File: config.mk
export PLATFORM = ihp-sg13g2
export DESIGN_NAME = bird_motion
export DESIGN_NICKNAME = d
export VERILOG_FILES = /design/src/rtl/bird_motion.sv
export SDC_FILE = /design/constraint.sdc
export NUM_CORES = 1
export LEC_CHECK = 0
export BUFFER_PORTS_ARGS = -buffer_cell sg13g2_buf_4
export CORE_MARGIN = 24
export CORE_UTILIZATION = 28
export CTS_CLUSTER_DIAMETER = 80
export DETAILED_ROUTE_END_ITERATION = 8
export PLACE_DENSITY = 0.41
export REMOVE_ABC_BUFFERS = 1
export SYNTH_ARGS = -nofsm -noshare
export SYNTH_HDL_FRONTEND = slang
export SYNTH_SLANG_ARGS = --single-unit
File: constraint.sdc
create_clock -name clock_in -period 4.75 [get_ports clock_in]
set_input_delay 0.95 -clock clock_in [delete_from_list [all_inputs] [get_ports clock_in]]
set_output_delay 0.95 -clock clock_in [all_outputs]
set_load 0.02 [all_outputs]
File: src/rtl/bird_motion.sv
`default_nettype none
// ============================================================================
//  Module   : bird_motion
//  Brief    : Bird vertical motion for a flappy-style game. Synchronizes the
//             slow game clock and the player buttons, then integrates
//             velocity/position once per game tick with ceiling clamp and
//             floor detection (IDLE / RUN / DEAD).
//  Revision : 1.0 - initial release
// ============================================================================
module bird_motion #(
    parameter logic [7:0] Y_START  = 8'd120,
    parameter logic [7:0] Y_MAX    = 8'd239,
    parameter int         GRAVITY  = 1,
    parameter int         FLAP_VEL = -6,
    parameter int         VEL_MAX  = 7
) (
    input  logic              clock_in,
    input  logic              reset_n,
    input  logic              game_clk,
    input  logic              flap,
    input  logic              start,
    output logic [7:0]        bird_y,
    output logic signed [5:0] bird_vel,
    output logic              tick,
    output logic              running,
    output logic              game_over
);

    typedef enum logic [1:0] {
        ST_IDLE = 2'd0,
        ST_RUN  = 2'd1,
        ST_DEAD = 2'd2
    } state_t;

    // 10-bit signed working copies of the motion constants
    localparam logic signed [9:0] c_gravity  = 10'(GRAVITY);
    localparam logic signed [9:0] c_flap_vel = 10'(FLAP_VEL);
    localparam logic signed [9:0] c_vel_max  = 10'(VEL_MAX);
    localparam logic signed [9:0] c_y_max    = {2'b00, Y_MAX};

    // Bit 0/1: two-flop synchronizer, bit 2: edge-detect history
    logic [2:0]        r_gclk_sync;
    logic [2:0]        r_flap_sync;
    logic [2:0]        r_start_sync;
    // Edge detection stays masked until the edge-detect stage holds a real
    // post-reset sample, so levels already high in reset create no edge.
    logic [1:0]        r_arm_cnt;
    logic              r_tick;
    logic              r_pend;
    logic [7:0]        r_y;
    logic signed [5:0] r_vel;
    state_t            r_state;

    logic              w_armed;
    logic              w_gclk_rise;
    logic              w_flap_rise;
    logic              w_start_rise;
    logic              w_flap_now;
    logic signed [9:0] w_vel_ext;
    logic signed [9:0] w_vel_inc;
    logic signed [9:0] w_vel_calc;
    logic signed [9:0] w_y_ext;
    logic signed [9:0] w_y_calc;
    state_t            w_state_d;
    logic [7:0]        w_y_d;
    logic signed [5:0] w_vel_d;
    logic              w_pend_d;

    assign w_armed      = (r_arm_cnt == 2'd3);
    assign w_gclk_rise  = w_armed & r_gclk_sync[1]  & ~r_gclk_sync[2];
    assign w_flap_rise  = w_armed & r_flap_sync[1]  & ~r_flap_sync[2];
    assign w_start_rise = w_armed & r_start_sync[1] & ~r_start_sync[2];

    // Synchronize asynchronous inputs, arm edge detection, register the tick
    always_ff @(posedge clock_in or negedge reset_n) begin
        if (!reset_n) begin
            r_gclk_sync  <= '0;
            r_flap_sync  <= '0;
            r_start_sync <= '0;
            r_arm_cnt    <= '0;
            r_tick       <= 1'b0;
        end else begin
            r_gclk_sync  <= {r_gclk_sync[1:0], game_clk};
            r_flap_sync  <= {r_flap_sync[1:0], flap};
            r_start_sync <= {r_start_sync[1:0], start};
            if (r_arm_cnt != 2'd3) begin
                r_arm_cnt <= r_arm_cnt + 2'd1;
            end
            r_tick       <= w_gclk_rise;
        end
    end

    // Motion arithmetic: a flap arriving in the tick cycle counts for that tick
    always_comb begin
        w_flap_now = r_pend | w_flap_rise;
        w_vel_ext  = {{4{r_vel[5]}}, r_vel};
        w_vel_inc  = w_vel_ext + c_gravity;
        if (w_flap_now) begin
            w_vel_calc = c_flap_vel;
        end else if (w_vel_inc > c_vel_max) begin
            w_vel_calc = c_vel_max;
        end else begin
            w_vel_calc = w_vel_inc;
        end
        w_y_ext  = {2'b00, r_y};
        w_y_calc = w_y_ext + w_vel_calc;
    end

    // Next state and next motion values
    always_comb begin
        w_state_d = r_state;
        w_y_d     = r_y;
        w_vel_d   = r_vel;
        w_pend_d  = 1'b0;
        case (r_state)
            ST_IDLE: begin
                w_y_d   = Y_START;
                w_vel_d = '0;
                if (w_start_rise) begin
                    w_state_d = ST_RUN;
                end
            end
            ST_RUN: begin
                if (r_tick) begin
                    if (w_y_calc < 10'sd0) begin
                        w_y_d   = '0;
                        w_vel_d = w_vel_calc[5:0];
                    end else if (w_y_calc >= c_y_max) begin
                        w_y_d     = Y_MAX;
                        w_vel_d   = '0;
                        w_state_d = ST_DEAD;
                    end else begin
                        w_y_d   = w_y_calc[7:0];
                        w_vel_d = w_vel_calc[5:0];
                    end
                end else begin
                    w_pend_d = r_pend | w_flap_rise;
                end
            end
            ST_DEAD: begin
                if (w_start_rise) begin
                    w_state_d = ST_IDLE;
                    w_y_d     = Y_START;
                    w_vel_d   = '0;
                end
            end
            default: begin
                w_state_d = ST_IDLE;
                w_y_d     = Y_START;
                w_vel_d   = '0;
            end
        endcase
    end

    // FSM state register
    always_ff @(posedge clock_in or negedge reset_n) begin
        if (!reset_n) begin
            r_state <= ST_IDLE;
        end else begin
            r_state <= w_state_d;
        end
    end

    // Bird position, velocity and pending-flap registers
    always_ff @(posedge clock_in or negedge reset_n) begin
        if (!reset_n) begin
            r_y    <= Y_START;
            r_vel  <= '0;
            r_pend <= 1'b0;
        end else begin
            r_y    <= w_y_d;
            r_vel  <= w_vel_d;
            r_pend <= w_pend_d;
        end
    end

    assign bird_y    = r_y;
    assign bird_vel  = r_vel;
    assign tick      = r_tick;
    assign running   = (r_state == ST_RUN);
    assign game_over = (r_state == ST_DEAD);

endmodule
`default_nettype wire
Yosys cells after proc, flatten, opt, wreduce, memory -nomap -nowiden
Cells that the tools add are included.
{"block": "classes", "reduce_logical": 3, "magnitude_cmp": 3, "eq_ne": 9, "mux": 20, "bitwise_logic": 10, "n_addsub": 3}
{"cell": "8-bit two-way mux", "count": 4}
{"cell": "6-bit two-way mux", "count": 4}
{"cell": "10-bit two-way mux", "count": 2}
{"cell": "8-bit case mux with 2 select lines", "count": 1}
{"cell": "6-bit case mux with 2 select lines", "count": 1}
{"cell": "9-bit by 10-bit adder with 10-bit output", "count": 1}
{"cell": "10-bit by 9-bit >= comparator with 1-bit output, second input constant", "count": 1}
{"cell": "10-bit by 1-bit < comparator with 1-bit output, second input constant", "count": 1}
{"cell": "2-bit two-way mux", "count": 5}
{"cell": "6-bit by 2-bit adder with 7-bit output, second input constant", "count": 1}
{"cell": "7-bit by 4-bit greater-than comparator with 1-bit output, second input constant", "count": 1}
{"cell": "1-bit bitwise AND", "count": 6}
{"cell": "2-bit by 1-bit inequality test with 1-bit output, second input constant", "count": 3}
{"cell": "2-bit inequality test, second input constant", "count": 3}
{"cell": "2-bit case mux with 3 select lines", "count": 1}
{"cell": "5-bit AND reduction", "count": 1}
{"cell": "2-bit == test, second input constant", "count": 2}
{"cell": "1-bit inverter", "count": 3}
{"cell": "2-bit by 1-bit adder with 2-bit output, second input constant", "count": 1}
{"cell": "2-bit by 1-bit == test with 1-bit output, second input constant", "count": 1}
{"cell": "2-bit logical NOT", "count": 1}
{"cell": "1-bit two-way mux", "count": 2}
{"cell": "2-bit AND reduction", "count": 1}
{"cell": "1-bit bitwise OR", "count": 1}
{"block": "word_totals", "out_inout_bits": 17, "in_bits": 5, "register_bits": 29, "wordCells": 57}

Logic depth before layout (Yosys ltp)
Gate-level depths: netlist of run 1.
{"block": "logic_depth", "word_depth": 11, "mapped_depth": 12, "depth_no_buf": 9}

Worst setup path after synthesis of run 1
No wires, ideal clock.
{"block": "synth_path", "kind": "register to register", "from": "reg r_vel[3] (netlist: bird_vel[3])", "to": "reg r_vel[0] (netlist: bird_vel[0])", "period_less_slack_ns": 1.654, "path_slack_ns": 3.096, "setup_time_ns": 0.130, "required_time_ns": 4.620, "arrival_ns": 1.523, "n_path_buf": 2, "stages_incl_launch_ff": 12, "path_cell_list": "dfrbpq_1 buf_8 nor2_2 o21ai_1 nand3_1 buf_4 a221oi_1 o21ai_1 xnor2_1 a21o_1 o21ai_1 o21ai_1"}
{"block": "synth_via", "elab_chain_len": 10, "elab_cells_between_ends": 11, "classes_between": "2 x add/sub; 3 x order compare; 6 x mux"}
{"item": "from (decl)", "line": "51", "text": "logic signed [5:0] r_vel;"}
{"item": "from (signal assigned)", "line": "172", "text": "r_vel <= w_vel_d;"}
{"item": "6-bit by 2-bit adder with 7-bit output *", "line": "97", "text": "w_vel_inc = w_vel_ext + c_gravity;"}
{"item": "7-bit by 4-bit greater-than comparator with 1-bit output", "line": "100", "text": "end else if (w_vel_inc > c_vel_max) begin"}
{"item": "10-bit two-way mux *", "line": "100"}
{"item": "10-bit two-way mux *", "line": "98", "text": "if (w_flap_now) begin"}
{"item": "9-bit by 10-bit adder with 10-bit output", "line": "106", "text": "w_y_calc = w_y_ext + w_vel_calc;"}
{"item": "10-bit by 9-bit >= comparator with 1-bit output", "line": "128", "text": "end else if (w_y_calc >= c_y_max) begin"}
{"item": "6-bit two-way mux", "line": "128"}
{"item": "6-bit two-way mux *", "line": "125", "text": "if (w_y_calc < 10'sd0) begin"}
{"item": "6-bit two-way mux *", "line": "124", "text": "if (r_tick) begin"}
{"item": "6-bit case mux with 2 select lines *", "line": "115", "text": "case (r_state)"}
Every way passes the cells marked *; elsewhere a longest branch is shown, timed or not. The select of a mux whose other input is x is not followed.
A chain may end at the register's enable or synchronous reset.

Worst setup path after layout of run 1
{"block": "layout_path", "from": "reg r_vel[1] (netlist: bird_vel[1])", "to": "reg r_y[5] (netlist: bird_y[5])"}
{"block": "layout_via", "elab_chain_len": 10, "elab_cells_between_ends": 11, "classes_between": "2 x add/sub; 3 x order compare; 6 x mux"}
{"item": "6-bit by 2-bit adder with 7-bit output *", "line": "97"}
{"item": "7-bit by 4-bit greater-than comparator with 1-bit output", "line": "100"}
{"item": "10-bit two-way mux *", "line": "100"}
{"item": "10-bit two-way mux *", "line": "98"}
{"item": "9-bit by 10-bit adder with 10-bit output *", "line": "106"}
{"item": "10-bit by 9-bit >= comparator with 1-bit output", "line": "128"}
{"item": "8-bit two-way mux", "line": "128"}
{"item": "8-bit two-way mux *", "line": "125"}
{"item": "8-bit two-way mux *", "line": "124"}
{"item": "8-bit case mux with 2 select lines *", "line": "115"}
{"item": "to (signal assigned)", "line": "171", "text": "r_y <= w_y_d;"}
{"item": "to (decl)", "line": "50", "text": "logic [7:0] r_y;"}
Marked as above.

==> results of run 1 <==
## kinds of logic after synthesis
| group | count (synthesis) |
|---|---|
| AO/OA/AOI/OAI | 81 |
| XOR/XNOR | 7 |
| buffers and inverters | 23 |
| flip-flops | 29 |
| multiplexers | 1 |
| AND/OR/NAND/NOR | 99 |
## metrics by stage
stage	setup WS (ns)	hold WS, ns
after global routing	2.35	0.204
after floorplan	2.88	0.184
final	2.60	0.189
after CTS	2.61	0.194
after global placement	2.59	0.184
after detailed placement	2.64	0.184
## registers in the layout (all words and copies together) (netlist names)
signal,flops
r_arm_cnt,2
r_flap_sync,3
bird_vel,6
r_start_sync,3
r_gclk_sync,3
r_pend,1
bird_y,8
r_state,2
tick,1
## synth_stat cells (all sizes together)
library cell and instances:
nor2b 4, and3 5, a21o 10, nand2b 7
inv 11, a22oi 5, nand3b 1, nand4 4
mux2 1, nor4 1, and2 9, nand2 24
or3 2, a221oi 11, o21ai 35, a21oi 20
buf 12, nand3 7, or2 5, dfrbpq 29
xor2 1, nor2 19, nor3 11, xnor2 6
## placed cells by master, fill, tap and decap left out
| master | instances |
|---|---|
| xor2_1 | 1 |
| nor2_2 | 1 |
| buf_1 | 19 |
| buf_4 | 30 |
| and3_2 | 1 |
| nand4_1 | 4 |
| nor2b_1 | 4 |
| inv_1 | 14 |
| o21ai_1 | 35 |
| mux2_1 | 1 |
| or2_1 | 5 |
| dfrbpq_1 | 29 |
| and3_1 | 4 |
| nor3_1 | 11 |
| or3_1 | 2 |
| a21oi_2 | 2 |
| a21o_1 | 10 |
| and2_2 | 1 |
| xnor2_1 | 6 |
| a21oi_1 | 18 |
| nor4_1 | 1 |
| nand2b_1 | 7 |
| and2_1 | 8 |
| nor2_1 | 18 |
| a22oi_1 | 5 |
| nand2_1 | 24 |
| nand3b_1 | 1 |
| nand3_1 | 7 |
| a221oi_1 | 11 |
## where the power goes
part	internal, mW	switching (mW)	total [mW]
registers	0.397	0.0456	0.443
clock network	0.0710	0.0633	0.135
logic	0.192	0.287	0.479
total	0.660	0.395	1.06
## final cells by class
type / instances / area, sq um / share of cell area
clock buffer: 9 / 131 / 0.0335
clock inverter: 3 / 16.3 / 0.00418
multi-input combinational: 188 / 1830 / 0.470
inverter: 11 / 59.9 / 0.0153
sequential: 29 / 1420 / 0.364
timing repair buffer: 40 / 443 / 0.113
## routing by layer
| layer | share of wire | global-route usage |
|---|---|---|
| Metal5 | 0.0026 | 0 |
| Metal3 | 0.45 | 0.0694 |
| Metal2 | 0.50 | 0.111 |
| Metal4 | 0.043 | 0 |
## worst min-delay path by stage
stage	from	to	slack, ns	cells past startpoint
after global placement	r_flap_sync[0]	r_flap_sync[1]	0.18	0
after floorplan	r_flap_sync[0]	r_flap_sync[1]	0.18	0
after global routing	r_flap_sync[0]	r_flap_sync[1]	0.20	0
after detailed placement	r_start_sync[0]	r_start_sync[1]	0.18	0
after CTS	r_flap_sync[0]	r_flap_sync[1]	0.19	0
final	r_flap_sync[0]	r_flap_sync[1]	0.19	0
==> summary.md, run 1 <==
| Metric | Value |
|---|---|
| Final Max Tran Viols | `0` |
| Metal3 routed WL | `3500 microns` |
| WL Metal2 | `3930 microns` |
| Post-DP Area | `3760 sq um` |
| Setup crit end kind | `flip-flop` |
| Die height | `159 microns` |
| Leakage power total | `503 nW` |
| Setup crit end | `bird_y[5]` |
| Vias in the first global route | `1858` |
| P&R area growth vs syn | `12.9%` |
| Simple-gate area share of the yosys netlist | `0.250` |
| CP Data Required Time | `4.84 ns` |
| TNS Setup | `0 ns` |
| Initial Util | `0.295` |
| CP Launch Type | `flip-flop` |
| Number of routed nets with antenna violations | `0` |
| Max IR drop VDD | `2.01 mV` |
| Total power | `1.06 mW` |
| CTS Buffer Depth | `2` |
| Cell count along the critical path | `11` |
| CTS tree | `done` |
| CTS root buf | `buf_4` |
| Sequential share of the synthesized area | `0.411` |
| Overall routed net length | `7780 microns` |
| Mux share of post-synthesis cell area | `0.00525` |
| Drt via density | `6.63` |
| Number of cells after detailed placement | `268` |
| Row count | `28` |
| Tap cells | `0` |
| NumNets Final | `284` |
| Port bufs | `21` |
| Htree depth | `3` |
| ANT cells | `0` |
| Largest net degree at the start of global routing | `9` |
| Routability cong. | `0.477` |
| DRT iter0 DRCs | `169` |
| Ports | `22` |
| Power density cells | `270 nW/um^2` |
| Mapped Area | `3460 sq um` |
| Core ar. | `11700 sq um` |
| Clk pin slew, worst setup/hold paths | `0.04 ns` |
| Synth cell types | `31` |
| Global-route wire length before repair | `12700 microns` |
| Max-fanout violation count | `0` |
| Post-Layout Cell Count | `280` |
| Worst path most repeated cell | `o21ai_1` |
| Final HPWL from detailed placement | `6040 microns` |
| Syn avg cell area | `14.4 sq um` |
| Clk sinks | `29` |
| GR Overflow Total | `0` |
| Fillers | `799` |
| Final worst-path cycle share | `0.452` |
| Crit path max-delay family | `compound AO/OA/AOI/OAI gates` |
| Total track usage | `0.0440` |
| RSZ-0062 raised after global routing | `false` |
| Worst Path Max Fanout | `8` |
| Run status | `completed` |
| Reg2reg setup slack | `2.60 ns` |
| F_max | `0.466 GHz` |
| Crit path arrival time | `2.23 ns` |
| Post-CTS Setup Repair Bufs | `0` |
| FF-to-FF End | `bird_y[5]` |
| Main combinational cell family by area after synthesis | `simple AND/OR/NAND/NOR gates` |
| Flops & latches, synth | `29` |
| FF-to-FF Start | `bird_vel[1]` |
| Skew-Pair Late Insertion Delay | `0.23 ns` |
| DIE AREA | `25300 sq um` |
| Synth Warn # | `1` |
| Final Core Density | `0.333` |
| Area contributors post-synth | `dfrbpq_1, o21ai_1, nand2_1` |
| Post-CTS sizing | `0` |
| Setup Crit Path Kind | `reg2reg` |
| Routed wire length on Metal4 | `338 microns` |
| Chip width | `159 microns` |
| Crit-path slowest cell | `a221oi_1` |
| R2R depth | `11` |
| Post-synth top area share | `0.411` |
| Crit-path max cell delay | `0.29 ns` |
| CTS buffer count | `9` |
| Initial antenna violation count | `0` |
| Clk_skew | `0.0103 ns` |
| First-pass DRT Iterations | `4` |
| Worst slew pin tran | `0.488 ns` |
| Crit path cell chain | `buf_1, buf_1, nand2_1, o21ai_1, a21oi_2, a221oi_1, o21ai_1, and2_1, a21o_1, o21ai_1, o21ai_1` |
| CP Launch Point | `bird_vel[1]` |
| Crit path time final | `2.15 ns` |
| Max Cap Viol | `0` |
| Syn Inst Count | `240` |
| Yosys top cell by area | `dfrbpq_1` |
| Via count | `1855` |
| Hold WC Path Type | `reg2reg` |
| Final Hold Fails | `0` |
| Drt wl/cell | `27.8 microns` |
| Final Cell Area | `3900 sq um` |
| Residual DRC | `0` |
| Hold buffers post-CTS | `0` |
| Crit path buf inv count | `2` |
| # setup viols final | `0` |
| Compound-Gate Fraction of Synth Area | `0.246` |
| Xor-xnor portion of the synthesized cell area | `0.0294` |
| Slew margin rel. | `0.805` |
| Share of cells above drive strength 1 | `0.125` |
No activity file was read; power rests on OpenSTA's default activity.
==> run 2: changes to the inputs <==
Clock period 4.75 ns to 2.1 ns, I/O delays scaled along.
==> run 2 against run 1 <==
  * Die area did not move
  * Design area rose by 3.0%
  * Final cell count rose by 3.9%
  * Wire length rose by 2.6%
  * Power rose by 130%
  * Highest routed layer is now Metal4
==> summary.md, run 2 (synthesis gave the netlist of run 1 again) <==
| Metric | Value |
|---|---|
| Final Max Tran Viols | `0` |
| RSZ-0062 raised after global routing | `false` |
| NumNets Final | `295` |
| Largest net degree at the start of global routing | `9` |
| Clk_skew | `0.00473 ns` |
| Vias in the first global route | `1899` |
| Commonest non-fill, non-tap cell in the layout | `o21ai_1` |
| Clk pin slew, worst setup/hold paths | `0.04 ns` |
| Chip width | `159 microns` |
| Max IR drop VDD | `3.59 mV` |
| Hold WC Path Type | `reg2reg` |
| Die height | `159 microns` |
| Crit path arrival time | `1.99 ns` |
| Row count | `28` |
| Fillers | `804` |
| Tap cells | `0` |
| CTS Buffer Depth | `2` |
| Skew-Pair Late Insertion Delay | `0.22 ns` |
| Final Hold Fails | `0` |
| Area occupied by multi-input gates | `1850 sq um` |
| Clk sinks | `29` |
| Most frequent cells in the layout | `o21ai_1, buf_4, dfrbpq_1` |
| Crit-path max cell delay | `0.25 ns` |
| Total track usage | `0.0443` |
| Routing usage on Metal4 | `0` |
| Htree depth | `3` |
| CP Data Required Time | `2.20 ns` |
| Final worst-path cycle share | `0.899` |
| Ports | `22` |
| Worst slew pin tran | `0.433 ns` |
| Worst Path Max Fanout | `8` |
| Drt via density | `6.35` |
| First-pass DRT Iterations | `4` |
| CTS root buf | `buf_4` |
| Max FFs per register | `8` |
| Setup crit end kind | `flip-flop` |
| Global-route wire length before repair | `12700 microns` |
| Max-fanout violation count | `0` |
| DRT iter0 DRCs | `119` |
| Metal3 Usage GRT | `0.0728` |
| ANT cells | `0` |
| Routability cong. | `0.477` |
| Run status | `completed` |
| Leakage power total | `495 nW` |
| # setup viols final | `0` |
| Worst path most repeated cell | `o21ai_1` |
| Initial antenna violation count | `0` |
| Crit-path slowest cell | `nand3_1` |
| P&R area growth vs syn | `16.3%` |
| Port bufs | `21` |
| Slew margin rel. | `0.827` |
| Overall routed net length | `7990 microns` |
| GRT Max-Usage Layer | `Metal2` |
| Via count | `1847` |
| Drt wl/cell | `27.5 microns` |
| TNS Setup | `0 ns` |
| Crit path time final | `1.89 ns` |
| Share of cells above drive strength 1 | `0.148` |
| GR Overflow Total | `0` |
| Initial Util | `0.295` |
| Seq. cell area | `1420 sq um` |
| CTS tree | `done` |
| Total power | `2.44 mW` |
| Setup Crit Path Kind | `reg2reg` |
| Core ar. | `11700 sq um` |
| CTS buffer count | `9` |
| Metal2 GRT Util | `0.108` |
| Number of routed nets with antenna violations | `0` |
| Residual DRC | `0` |
| CP Launch Type | `flip-flop` |
| Final HPWL from detailed placement | `6300 microns` |
| Power density cells | `608 nW/um^2` |
| Max Cap Viol | `0` |
| DIE AREA | `25300 sq um` |
| Crit path cell chain | `buf_4, a21oi_1, o21ai_1, nand3_1, a221oi_1, o21ai_1, and2_1, a21o_1, o21ai_1, buf_1, o21ai_1` |
| F_max | `0.530 GHz` |
-- run 2: cell count changes in the layout (fill, tap and decap cells not counted), sizes merged --
cell  change
buf      +11
-- run 2: area by class of cell --
| type | count | area share |
|---|---|---|
| Clock buffer | 9 | 0.0325 |
| Timing Repair Buffer | 51 | 0.137 |
| Clock inverter | 3 | 0.00406 |
| Inverter | 11 | 0.0149 |
| Multi-Input combinational cell | 188 | 0.459 |
| Sequential cell | 29 | 0.353 |
-- run 2: critical path, delay by kind of cell (launching register included) --
| kind | cells | cell delay (ns) |
|---|---|---|
| flip-flops | 1 | 0.21 |
| AO/OA/AOI/OAI | 7 | 0.89 |
| AND/OR/NAND/NOR | 2 | 0.36 |
| buffers and inverters | 2 | 0.30 |
-- run 2: final timing paths --
check / startpoint / end / slack [ns] / cells past startpoint
min: r_flap_sync[0] / r_flap_sync[1] / 0.19 / 0
min reg2reg: r_flap_sync[0] / r_flap_sync[1] / 0.19 / 0
max in group asynchronous: reset_n / r_start_sync[0] / 1.33 / 3
min in group asynchronous: reset_n / tick / 0.41 / 1
max reg2reg: bird_vel[0] / bird_vel[0] / 0.21 / 11
max: bird_vel[0] / bird_vel[0] / 0.21 / 11
-- run 2: timing repair --
action,CTS,global route
hold buffers,0,0
setup buffers,0,3
endpoints found under the setup margin,0,15
gates resized for setup,0,2
-- run 2: metal layers --
layer   wire [microns]  part of all wire
Metal2            4180              0.52
Metal3            3720              0.47
Metal4              94             0.012
Metal5               0                 0
-- run 2: stage by stage --
step	hold slack, ns	instance area (sq um)	setup WS [ns]	util	instances
detailed placement	0.184	3840	0.0867	0.327	276
global placement	0.184	3840	0.0479	0.327	276
CTS	0.196	3980	0.0727	0.339	288
finish	0.194	4020	0.212	0.343	291
floorplan	0.184	3310	0.229	-	228
global route	0.202	4020	0.00687	0.343	291
-- run 2: report_power, final --
part           switching [mW]  internal, mW
registers              0.0975         0.898
clock network           0.132         0.160
logic                   0.688         0.467
